## config.mk

```make
export PLATFORM = ihp-sg13g2
export DESIGN_NAME = dac_spi_tx_flat
export DESIGN_NICKNAME = d
export VERILOG_FILES = /design/src/rtl/dac_spi_tx_if.sv /design/src/rtl/dac_spi_tx.sv /design/src/flat_wrapper.sv
export SDC_FILE = /design/constraint.sdc
export NUM_CORES = 1
export LEC_CHECK = 0
export ABC_AREA = 1
export BUFFER_PORTS_ARGS = -buffer_cell sg13g2_buf_2
export CAP_MARGIN = 20
export CORE_MARGIN = 25
export CORE_UTILIZATION = 50
export DETAILED_ROUTE_END_ITERATION = 10
export PLACE_DENSITY_LB_ADDON = 0.25
export SYNTH_ARGS = -nofsm -noshare
export SYNTH_HDL_FRONTEND = slang
export SYNTH_SLANG_ARGS = --single-unit
```

## constraint.sdc

```tcl
create_clock -name clk -period 1.8 [get_ports clk]
set_input_delay 0.09 -clock clk [delete_from_list [all_inputs] [get_ports clk]]
set_output_delay 0.09 -clock clk [all_outputs]
set_load 0.1 [all_outputs]
```

## src/rtl/dac_spi_tx_if.sv

```systemverilog
`default_nettype none
// ============================================================================
// Module   : dac_spi_tx_if
// Brief    : Sample-path and SPI signal bundle for dac_spi_tx.
//            clip_cnt exists only when DACTX_CLIP_CNT_EN is defined.
// Revision : 1.0 - initial release
// ============================================================================
interface dac_spi_tx_if #(
    parameter int size = 19
);
    logic signed [size-1:0] y_in;
    logic                   en_out;
    logic                   sclk;
    logic                   mosi;
    logic                   sync_n;
    logic                   busy;
    logic                   overrun;
`ifdef DACTX_CLIP_CNT_EN
    logic [7:0]             clip_cnt;

    modport master (
        input  y_in,
        output en_out, sclk, mosi, sync_n, busy, overrun, clip_cnt
    );
    modport slave (
        output y_in,
        input  en_out, sclk, mosi, sync_n, busy, overrun, clip_cnt
    );
`else
    modport master (
        input  y_in,
        output en_out, sclk, mosi, sync_n, busy, overrun
    );
    modport slave (
        output y_in,
        input  en_out, sclk, mosi, sync_n, busy, overrun
    );
`endif
endinterface
`default_nettype wire

```

## src/rtl/dac_spi_tx.sv

```systemverilog
`default_nettype none
// ============================================================================
// Module   : dac_spi_tx
// Brief    : Sample-rate strobe, saturating offset-binary conversion and
//            16-bit MSB-first SPI DAC transmitter. Optional clip counter
//            enabled by defining DACTX_CLIP_CNT_EN.
// Revision : 1.0 - initial release
// ============================================================================
module dac_spi_tx #(
    parameter int size       = 19,
    parameter int pf         = 14,
    parameter int mag        = 4,
    parameter int DAC_BITS   = 12,
    parameter int CLK_DIV    = 2,
    parameter int SAMPLE_DIV = 100
) (
    input  wire logic      clk,
    input  wire logic      rst,
    dac_spi_tx_if.master   bus
);

    localparam int c_cnt_w = (SAMPLE_DIV > 1) ? $clog2(SAMPLE_DIV) : 1;
    localparam int c_ph_w  = (CLK_DIV > 1) ? $clog2(CLK_DIV) : 1;
    localparam int c_sh    = pf + 1 - DAC_BITS;

    localparam logic [c_cnt_w-1:0] c_cnt_last = c_cnt_w'(SAMPLE_DIV - 1);
    localparam logic [c_ph_w-1:0]  c_ph_last  = c_ph_w'(CLK_DIV - 1);

    localparam logic [1:0] c_idle  = 2'd0;
    localparam logic [1:0] c_load  = 2'd1;
    localparam logic [1:0] c_shift = 2'd2;
    localparam logic [1:0] c_done  = 2'd3;

    logic [1:0]          r_state;
    logic [1:0]          w_next;
    logic [c_cnt_w-1:0]  r_cnt;
    logic [c_ph_w-1:0]   r_ph;
    logic                r_low;
    logic [3:0]          r_bit;
    logic [15:0]         r_shreg;
    logic                r_overrun;

    logic                w_en;
    logic                w_ph_end;
    logic                w_ovf;
    logic [pf:0]         w_clip;
    logic [DAC_BITS-1:0] w_code;
    logic [15:0]         w_word;

    assign w_en     = (r_cnt == c_cnt_last);
    assign w_ph_end = (r_ph == c_ph_last);

    // In range exactly when the sign and all integer bits agree.
    assign w_ovf  = !((&bus.y_in[pf +: mag+1]) || (~|bus.y_in[pf +: mag+1]));
    assign w_clip = w_ovf ? {bus.y_in[size-1], {pf{~bus.y_in[size-1]}}}
                          : bus.y_in[pf:0];
    // Keeping the top DAC_BITS bits is the arithmetic shift; flipping the
    // sign bit adds the mid-scale offset.
    assign w_code = {~w_clip[pf], w_clip[pf-1 -: DAC_BITS-1]};
    assign w_word = 16'(w_code);

    generate
        if (c_sh > 0) begin : g_lsb_drop
            logic w_unused_lsb;
            assign w_unused_lsb = ^w_clip[c_sh-1:0];
        end
    endgenerate

    always_ff @(posedge clk or negedge rst) begin
        if (!rst) begin
            r_state <= c_idle;
        end else begin
            r_state <= w_next;
        end
    end

    always_comb begin
        w_next = r_state;
        case (r_state)
            c_idle:  if (w_en) w_next = c_load;
            c_load:  w_next = c_shift;
            c_shift: if (w_ph_end && r_low && (r_bit == 4'd15)) w_next = c_done;
            c_done:  if (w_ph_end) w_next = c_idle;
            default: w_next = c_idle;
        endcase
    end

    always_comb begin
        bus.busy   = (r_state != c_idle);
        bus.sync_n = (r_state != c_shift);
        bus.sclk   = !((r_state == c_shift) && r_low);
        bus.mosi   = (r_state == c_shift) ? r_shreg[15] : 1'b0;
    end

    assign bus.en_out  = w_en;
    assign bus.overrun = r_overrun;

    always_ff @(posedge clk or negedge rst) begin
        if (!rst) begin
            r_cnt     <= '0;
            r_ph      <= '0;
            r_low     <= 1'b0;
            r_bit     <= 4'd0;
            r_shreg   <= 16'd0;
            r_overrun <= 1'b0;
        end else begin
            r_cnt <= w_en ? '0 : r_cnt + 1'b1;
            if (w_en && (r_state != c_idle)) begin
                r_overrun <= 1'b1;
            end
            case (r_state)
                c_load: begin
                    r_shreg <= w_word;
                    r_ph    <= '0;
                    r_low   <= 1'b0;
                    r_bit   <= 4'd0;
                end
                c_shift: begin
                    if (w_ph_end) begin
                        r_ph <= '0;
                        // Next bit is presented together with the sclk rise.
                        if (r_low) begin
                            r_low   <= 1'b0;
                            r_bit   <= r_bit + 4'd1;
                            r_shreg <= {r_shreg[14:0], 1'b0};
                        end else begin
                            r_low <= 1'b1;
                        end
                    end else begin
                        r_ph <= r_ph + 1'b1;
                    end
                end
                c_done: begin
                    r_ph <= w_ph_end ? '0 : r_ph + 1'b1;
                end
                default: begin
                    r_ph <= '0;
                end
            endcase
        end
    end

`ifdef DACTX_CLIP_CNT_EN
    logic [7:0] r_clip_cnt;

    always_ff @(posedge clk or negedge rst) begin
        if (!rst) begin
            r_clip_cnt <= 8'd0;
        end else if ((r_state == c_load) && w_ovf && (r_clip_cnt != 8'hFF)) begin
            r_clip_cnt <= r_clip_cnt + 8'd1;
        end
    end

    assign bus.clip_cnt = r_clip_cnt;
`endif

endmodule
`default_nettype wire

```

## src/flat_wrapper.sv

```systemverilog
// flat-port wrapper written by rule: the top's interface ports become plain ports
module dac_spi_tx_flat 
#(
    parameter int size       = 19,
    parameter int pf         = 14,
    parameter int mag        = 4,
    parameter int DAC_BITS   = 12,
    parameter int CLK_DIV    = 2,
    parameter int SAMPLE_DIV = 100
)
  (clk, rst, bus_y_in, bus_en_out, bus_sclk, bus_mosi, bus_sync_n, bus_busy, bus_overrun);
  dac_spi_tx_if #(.size(size)) bus_i ();
  input  wire logic clk;
  input  wire logic rst;
  input wire logic [$bits(bus_i.y_in)-1:0] bus_y_in;
  output wire logic [$bits(bus_i.en_out)-1:0] bus_en_out;
  output wire logic [$bits(bus_i.sclk)-1:0] bus_sclk;
  output wire logic [$bits(bus_i.mosi)-1:0] bus_mosi;
  output wire logic [$bits(bus_i.sync_n)-1:0] bus_sync_n;
  output wire logic [$bits(bus_i.busy)-1:0] bus_busy;
  output wire logic [$bits(bus_i.overrun)-1:0] bus_overrun;
  assign bus_i.y_in = bus_y_in;
  assign bus_en_out = bus_i.en_out;
  assign bus_sclk = bus_i.sclk;
  assign bus_mosi = bus_i.mosi;
  assign bus_sync_n = bus_i.sync_n;
  assign bus_busy = bus_i.busy;
  assign bus_overrun = bus_i.overrun;
  dac_spi_tx #(.size(size), .pf(pf), .mag(mag), .DAC_BITS(DAC_BITS), .CLK_DIV(CLK_DIV), .SAMPLE_DIV(SAMPLE_DIV)) u_core (.clk(clk), .rst(rst), .bus(bus_i));
endmodule
```

==> results of run 1 <==
-- cells by family after synthesis --
logic type / share of synthesized area
buffers and inverters: 0.0601
and+or+nand+nor: 0.240
DFF: 0.570
xor gates and xnor gates: 0.0158
AOI/OAI and AO/OA: 0.114
-- cell type report --
| type | instances | area (µm²) | area share |
|---|---|---|---|
| multi-input cells | 119 | 1030 | 0.328 |
| clock buffers | 9 | 131 | 0.0417 |
| flip-flops and latches | 32 | 1570 | 0.501 |
| repair buffers | 34 | 288 | 0.0921 |
| inverters | 21 | 118 | 0.0377 |
-- layer usage --
layer | GRT usage | part of all wire
Metal2 | 0.126 | 0.56
Metal4 | 0 | 0.032
Metal3 | 0.0645 | 0.41
Metal5 | 0 | 0
-- critical path, delay by kind of cell, from the launching register on --
family                 cells  cell delay (ps)
AND/OR/NAND/NOR            5              570
flip-flops                 1              200
AO/OA/AOI/OAI              1              110
buffers and inverters      3              350
-- placed cells by master, fill, tap and decap left out --
master / count
sg13g2_nand2_1: 41
sg13g2_dfrbpq_1: 32
sg13g2_buf_2: 23
sg13g2_inv_1: 19
sg13g2_a21oi_1: 19
sg13g2_nor2_1: 15
sg13g2_buf_1: 11
sg13g2_nand3_1: 9
sg13g2_buf_4: 9
sg13g2_nand2b_1: 7
sg13g2_o21ai_1: 7
sg13g2_a22oi_1: 6
sg13g2_nor3_1: 5
sg13g2_nor2b_1: 3
sg13g2_inv_2: 2
sg13g2_xor2_1: 2
sg13g2_nor2_2: 1
sg13g2_nor4_2: 1
sg13g2_xnor2_1: 1
sg13g2_a21o_1: 1
sg13g2_nand3b_1: 1
-- synth_stat cells, drive strengths merged (2+ instances only) --
cell type	n	area [µm²]
a21oi	19	172
a22oi	6	65.1
buf	5	47.2
dfrbpq	32	1570
inv	21	118
nand2	41	298
nand2b	7	63.5
nand3	9	81.6
nor2	16	120
nor2b	3	27.2
nor3	5	45.4
o21ai	7	63.5
xor2	2	29.0
-- power breakdown --
part           internal [mW]  switching (mW)  total [mW]
registers              0.913               0       0.913
logic                 0.0147          0.0211      0.0358
clock network          0.182           0.157       0.339
-- through the flow --
step | cells | instance area (µm²) | setup slack, ps | hold slack (ps) | utilization
2_1_floorplan | 177 | 2760 | 249 | 187 | -
3_3_place_gp | 206 | 3000 | 547 | 272 | 0.569
3_5_place_dp | 206 | 3000 | 475 | 274 | 0.569
4_1_cts | 215 | 3130 | 455 | 69.5 | 0.594
5_1_grt | 215 | 3130 | 282 | 58.3 | 0.594
6_report | 215 | 3130 | 454 | 77.7 | 0.594
-- state kept, by name, summed over array words and instances (netlist names) --
register and count:
u_core.r_shreg 16, u_core.r_cnt 7, u_core.r_bit 4, u_core.r_state 2, u_core.bus.overrun 1, u_core.r_low 1
u_core.r_ph 1
-- worst paths after layout --
path | start | endpoint | slack, ps
setup / recovery | u_core.r_state[1] | u_core.r_shreg[8] | 450
hold / removal | rst | u_core.r_cnt[6] | 80
setup reg to reg | u_core.r_state[1] | u_core.r_shreg[8] | 450
hold reg to reg | u_core.r_cnt[4] | u_core.r_cnt[4] | 280
max in group asynchronous | rst | u_core.r_shreg[14] | 1150
min in group clk | bus_y_in[8] | u_core.r_shreg[5] | 120
==> impl_summary.md, run 1 <==
Detailed routing
The number of antenna-violating nets in the routed design is 0. For this run, design rule violations remaining after detail routing come to 0. In the detailed route, the total length drawn on Metal3 is 1.95 mm. Wire segments on Metal4 add up to 154 µm in the final route.

The total via count after detailed routing is 1276. Dividing the detail-routed wire length by the instance count gives 22.2 µm. The detailed router put a total of 2.66 mm of wire on Metal2. The number of detailed-routing iterations run before antenna repair is 4. Summed over all layers, the routed wires come to 4.77 mm. After the first detailed-routing iteration, the DRC count stood at 73. Using the TritonRoute via totals, the vias-per-cell ratio works out to 5.93.

Clocking
Buffers inserted to repair hold after CTS numbered 0. The maximum level of the CTS H-tree is 3. The number of setup buffers added after CTS is 0.

The clock tree from TritonCTS is built. The clock buffer count from CTS is 9. Clock-pin slew was measured on the worst setup and hold paths at 40 ps. The clock passes through at most 2 buffers. The buffer cell driving the clock tree root is sg13g2_buf_4. The total clock sinks is 32. The count of instances resized after the clock tree is built is 0.

For the worst-skew pair, the clock arrives at the later sink with an insertion delay of 220 ps.

Timing
For the pin with the worst max-slew slack, the measured transition is 314 ps. Timing would allow up to 743 MHz. The shortest clock period the worst path allows after layout is 1350 ps.

Setup repair after global routing left no endpoint under its margin. The final number of setup-violating endpoints is 0. The number of pins exceeding their max-slew limit in the final report is 0. Headroom to the max-slew limit came out at 0.875. The final count of hold timing violations is 0.

The setup TNS after final layout is 0 ps. The number of max-fanout violations in the final report was 0. Of the available clock period, the critical path in the final layout requires 0.748.

The clock skew after layout is 6.36 ps.

Run
Across the run, the number of max-cap violations was 0.

Critical path
The nature of the critical path endpoint is a flip-flop. The worst setup path is launched from a flip-flop. The worst path arrival time is 1440 ps. Measured in cells, the most critical reg-to-reg path has a length of 9. Of all nets on the critical path, the largest fanout is 8. The cell with the biggest individual delay on the critical path is sg13g2_nand3_1. STA puts the critical path data required time at 1900 ps. The signal on the critical path passes through inv_2, nor2_2, nand3_1, inv_2, nor2_1, buf_1, a21oi_1, nand2_1, nand2_1. The classification of the worst setup path is reg -> reg. The largest stage delay on the critical path is 240 ps.

Die
The height of the chip is 124 µm. The initial utilization of the core area, before any placement, comes to 0.521. The area of the core region is 5270 µm². The floorplan step set the die width to 124 µm. The die covers 15400 µm². The number of top-level design ports is 27. The floorplan row count is 19. The design received a total of 0 well taps at floorplan.

Global route
After global routing the overflow that remains totals 0. Entering global routing, the biggest net connects 9 pins. The via count of the first global-routing pass was 1324. The first global-routing pass estimated 7.78 mm of wire. The number of antenna violations at the first check in global routing is 0.

The total global-route track usage is 0.0458.

Place
At the end of routability-driven placement, the weighted congestion stood at 0.486. During placement, the flow inserted port buffers numbering 23. The wire-length estimate of the detail-placed layout is 3.74 mm.

Layout
0 antenna diodes ended up in the layout. Of the cells placed in the final design, the portion with a size suffix greater than 1 is 0.167. Fill cells in the final layout number 291. The number of nets in the final layout is 238.

The layout overhead on the synthesized area is 13.9%.

Power and ir drop
Summed over all cells, the static leakage comes to 148 nW. The maximum VDD drop is 2930 µV. The sum of internal, switching and leakage power is 1.29 mW. Power spread over the standard cell area amounts to 411 nW/µm².

Synthesis
The post-synthesis sequential element count is 32. Counting every net in the synthesized netlist gives 198. The primary flip-flop cell chosen by synthesis mapping is sg13g2_dfrbpq_1.

The synthesized cell area is 2750 µm². The number of different library cells used by synthesis comes to 21. The synthesized area divided by synthesized cell count is 15.5 µm².

The Yosys warning count is 1. The share of the Yosys chip area taken by registers is 0.570. The gate count of the mapped netlist is 177.

Run status
The flow ran to the end, and the final reports show no timing, DRC or antenna violations.

Hold path
The type of the worst min-delay path is in -> async.
Note: power is estimated with default switching activity, not from simulation.
==> run 2, diff against run 1 <==
ABC_AREA = 0   (was 1)
clock period = 1.4 ns   (was 1.8 ns; I/O delays follow)
==> run 2 against run 1 <==
Against the previous run: final area increased by 10%; register-to-register slack worse by 180 ps; combinational power is 13% higher; critical path depth is 5 lower; synthesized cell count is 11% higher; via count increased by 19%; global-route usage grew 0.43 points; clock power grew 30%; wire length rose by 15%; sequential cell count unchanged; utilization down 1.1 points; clock skew fell by 3.6 ps.
==> impl_summary.md, run 2 <==
Power and ir drop
For this design the static power due to leakage is 169 nW. For this design the ratio of total power to cell area is 481 nW/µm². The maximum VDD drop is 6760 µV. The sum of internal, switching and leakage power is 1.66 mW.

Detailed routing
After the first detailed-routing iteration, the DRC count stood at 78. The detail route stage leaves a number of antenna-violating nets equal to 0. For this block, wires on Metal2 add up to 3.03 mm.

After detailed routing, the Metal3 layer carries 2.33 mm of wire. The routed design has 5.48 mm of wire. After detailed routing, the number of remaining DRC violations is 0. The routed design uses 120 µm of Metal4 wire. The routed via count divided by cell count is 6.45. The first detailed-routing pass took 4 iterations.

The routed layout has 1515 vias. The final routed wire length divided by cell count is 23.3 µm.

Run status
The run finished with clean final reports.

Timing
Setup repair after global routing left no endpoint under its margin. The worst pin sits at a relative slew slack of 0.885. At the pin with the least slew margin, the transition time is 289 ps. Setup violations remaining at the end of the flow were counted as 0.

The shortest clock period the worst path allows after layout is 1240 ps. The top achievable clock speed is 807 MHz. Summed over all failing endpoints, the final setup total negative slack is 0 ps. The number of max-fanout violations in the final report is 0. The clock skew after layout is 2.75 ps. Setup slack on the critical path of the routed design comes to 161 ps. The final count of hold timing violations is 0. The number of pins exceeding their max-slew limit in the final report is 0.

The tightest hold margin is 45.3 ps. In the finished design, the share of the clock period the worst path needs comes to 0.885.

Die
For this configuration, the core starts out at a cell density of 0.523. The height of the chip is 129 µm. The x dimension of the die is 129 µm. The area of the core region is 5910 µm². The floorplan row count is 20. The floorplan step defined a die boundary enclosing 16600 µm². The number of top-level design ports is 27. The flow inserted 0 tap cells.

Layout
The layout has 331 filler cells. In the final layout, the share of cells above drive strength 1 is 0.162. Summing all flip-flop and latch instances after layout gives 1570 µm². The count of cells in the finished layout, fillers not included, comes to 235.

The register name with the most flops is u_core.r_shreg. The core utilization of the finished layout is 0.583. The number of nets in the final layout is 258. The largest registers in the layout are u_core.r_shreg x16, u_core.r_cnt x7, u_core.r_bit x4. The top cell types in the final layout, fill and taps aside, are sg13g2_dfrbpq_1, sg13g2_nand2_1, sg13g2_o21ai_1. The flip-flop count of the largest register after layout is 16. Summing all multi-input logic gate instances after layout gives 1330 µm². The repair_antennas step left the layout with diodes totalling 0. The layout overhead on the synthesized area is 11.3%. Summing all non-filler instances in the final layout gives an area of 3450 µm². The library cell used most frequently in the layout, excluding fill and tap cells, is sg13g2_dfrbpq_1.

Place
The placement-stage cell area is 3310 µm². The number of cells after detailed placement is 226. The HPWL after detailed placement is 4.21 mm. At the end of routability-driven placement, the weighted congestion stood at 0.464.

The port buffer count is 23. Before CTS, the worst setup slack after placement is 285 ps.

Synthesis
The synthesized design contains 32 register bits. The Yosys warning count is 1. The number of nets in the synthesized netlist is 218. The share of the Yosys chip area taken by registers is 0.506.

The primary flip-flop cell chosen by synthesis mapping is sg13g2_dfrbpq_1. Synthesis produced 197 cells. The area share of the leading cell type in the synthesized netlist is 0.506. Yosys attributes the largest share of cell area to sg13g2_dfrbpq_1, sg13g2_o21ai_1, sg13g2_nand2_1. The synthesized design spends more area on one cell type than any other, namely sg13g2_dfrbpq_1. The most used standard cell by instance count after synthesis is sg13g2_dfrbpq_1.

The synthesized area divided by synthesized cell count is 15.7 µm². After synthesis, the most frequently instantiated cells are sg13g2_dfrbpq_1, sg13g2_nand2_1, sg13g2_o21ai_1. Summing every instance area after synthesis gives 3100 µm². The number of distinct standard cells referenced by the synthesized netlist is 29.

Clocking
The buffer depth of the longest clock path is 2. After clock tree synthesis, the clock-pin slew on the worst setup and hold paths is 40 ps. The maximum level of the CTS H-tree is 3. TritonCTS built the clock tree.

The total clock sinks is 32. The cts-stage hold buffer count is 0. Gates resized during post-CTS repair numbered 0. The buffer cell driving the clock tree root is sg13g2_buf_4.

The clock buffer count from CTS is 9. At the later pin of the worst-skew pair, clock insertion delay measures 210 ps. In this run the post-CTS setup repair buffer count came out at 0.

Global route
The total global-route track usage is 0.0501. The first global-routing pass estimated 9.19 mm of wire. Entering global routing, the biggest net connects 9 pins.

For this run the aggregate overflow at the end of global routing stands at 0. The number of antenna violations at the first check in global routing is 0. The via count of the first global-routing pass is 1544.

Critical path
STA puts the critical path data arrival time at 1170 ps. The peak fanout along the critical path is 8. The number of cells traversed by the worst register-to-register path is 7. Walking the worst path, the cells encountered are and2_1, and2_1, and4_1, buf_2. On the worst path, the slowest cell contributes a delay of 230 ps. The nature of the critical path endpoint is an output pin. At the worst endpoint, the required time is 1330 ps. The category of the worst setup path launch point is a flip-flop. Counting stages on the worst path, the most repeated cell is sg13g2_and2_1. By startpoint and endpoint, the worst setup path is classified as reg -> out. The gate family responsible for the most delay along the worst path is simple AND/OR/NAND/NOR gates.

The number of buffers and inverters on the critical path is 1. The cell with the biggest individual delay on the critical path is sg13g2_buf_2. The critical path crosses 4 cells after its start point.

Run
The tool flagged a number of max-cap violations equal to 0.

Hold path
The min-delay analysis places its worst path in the category in -> reg. Along the worst hold path, the cell count comes to 3.
-- run 2: cell count changes in the layout (fill, tap and decap cells not counted), moves of 6 or more --
| cell | previous run | this run |
|---|---|---|
| sg13g2_o21ai_1 | 7 | 29 |
| sg13g2_nand2_1 | 41 | 30 |
| sg13g2_nand3_1 | 9 | 19 |
| sg13g2_nor2_1 | 15 | 5 |
| sg13g2_a21oi_1 | 19 | 11 |
| sg13g2_and2_1 | 0 | 6 |
-- run 2: worst reg2reg max path, delay by kind of cell, from the launching register on --
family | cells | stage delay (ps)
and+or+nand+nor | 2 | 120
DFF | 1 | 270
buffers and inverters | 3 | 480
AOI/OAI and AO/OA | 2 | 140
-- run 2: path summary, 6_finish.rpt --
| kind | slack (ps) | start | endpoint |
|---|---|---|---|
| setup / recovery | 160 | u_core.r_cnt[0] | bus_en_out |
| hold / removal | 50 | bus_y_in[10] | u_core.r_shreg[7] |
| max in group asynchronous | 900 | rst | u_core.bus.overrun |
| hold reg to reg | 280 | u_core.r_cnt[1] | u_core.r_cnt[1] |
| setup reg to reg | 270 | u_core.r_state[0] | u_core.r_shreg[6] |
| min in group asynchronous | 100 | rst | u_core.r_bit[3] |
-- run 2: area by class of cell --
class / instances / share of cell area
inverters: 14 / 0.0221
repair buffers: 40 / 0.0979
clock buffers: 9 / 0.0379
flip-flops and latches: 32 / 0.455
multi-input cells: 140 / 0.387
-- run 2: logic make-up (layout without fill, tap and decap cells) --
| group | after synthesis | in the layout | share of synthesized area |
|---|---|---|---|
| buffers and inverters | 25 | 63 | 0.0627 |
| DFF | 32 | 32 | 0.506 |
| muxes | 2 | 2 | 0.0117 |
| xor gates and xnor gates | 5 | 5 | 0.0234 |
| and+or+nand+nor | 79 | 79 | 0.222 |
| AOI/OAI and AO/OA | 54 | 54 | 0.174 |
-- run 2: per-layer routing --
metal	track usage	part of all wire	vias up
Metal5	0	0	-
Metal4	0	0.022	0
Metal3	0.0755	0.42	42
Metal2	0.132	0.55	685
Metal1	-	-	788
-- run 2: power breakdown --
| group | switching (mW) | internal [mW] |
|---|---|---|
| clock | 0.206 | 0.235 |
| combinational | 0.0242 | 0.0161 |
| sequential | 0 | 1.18 |
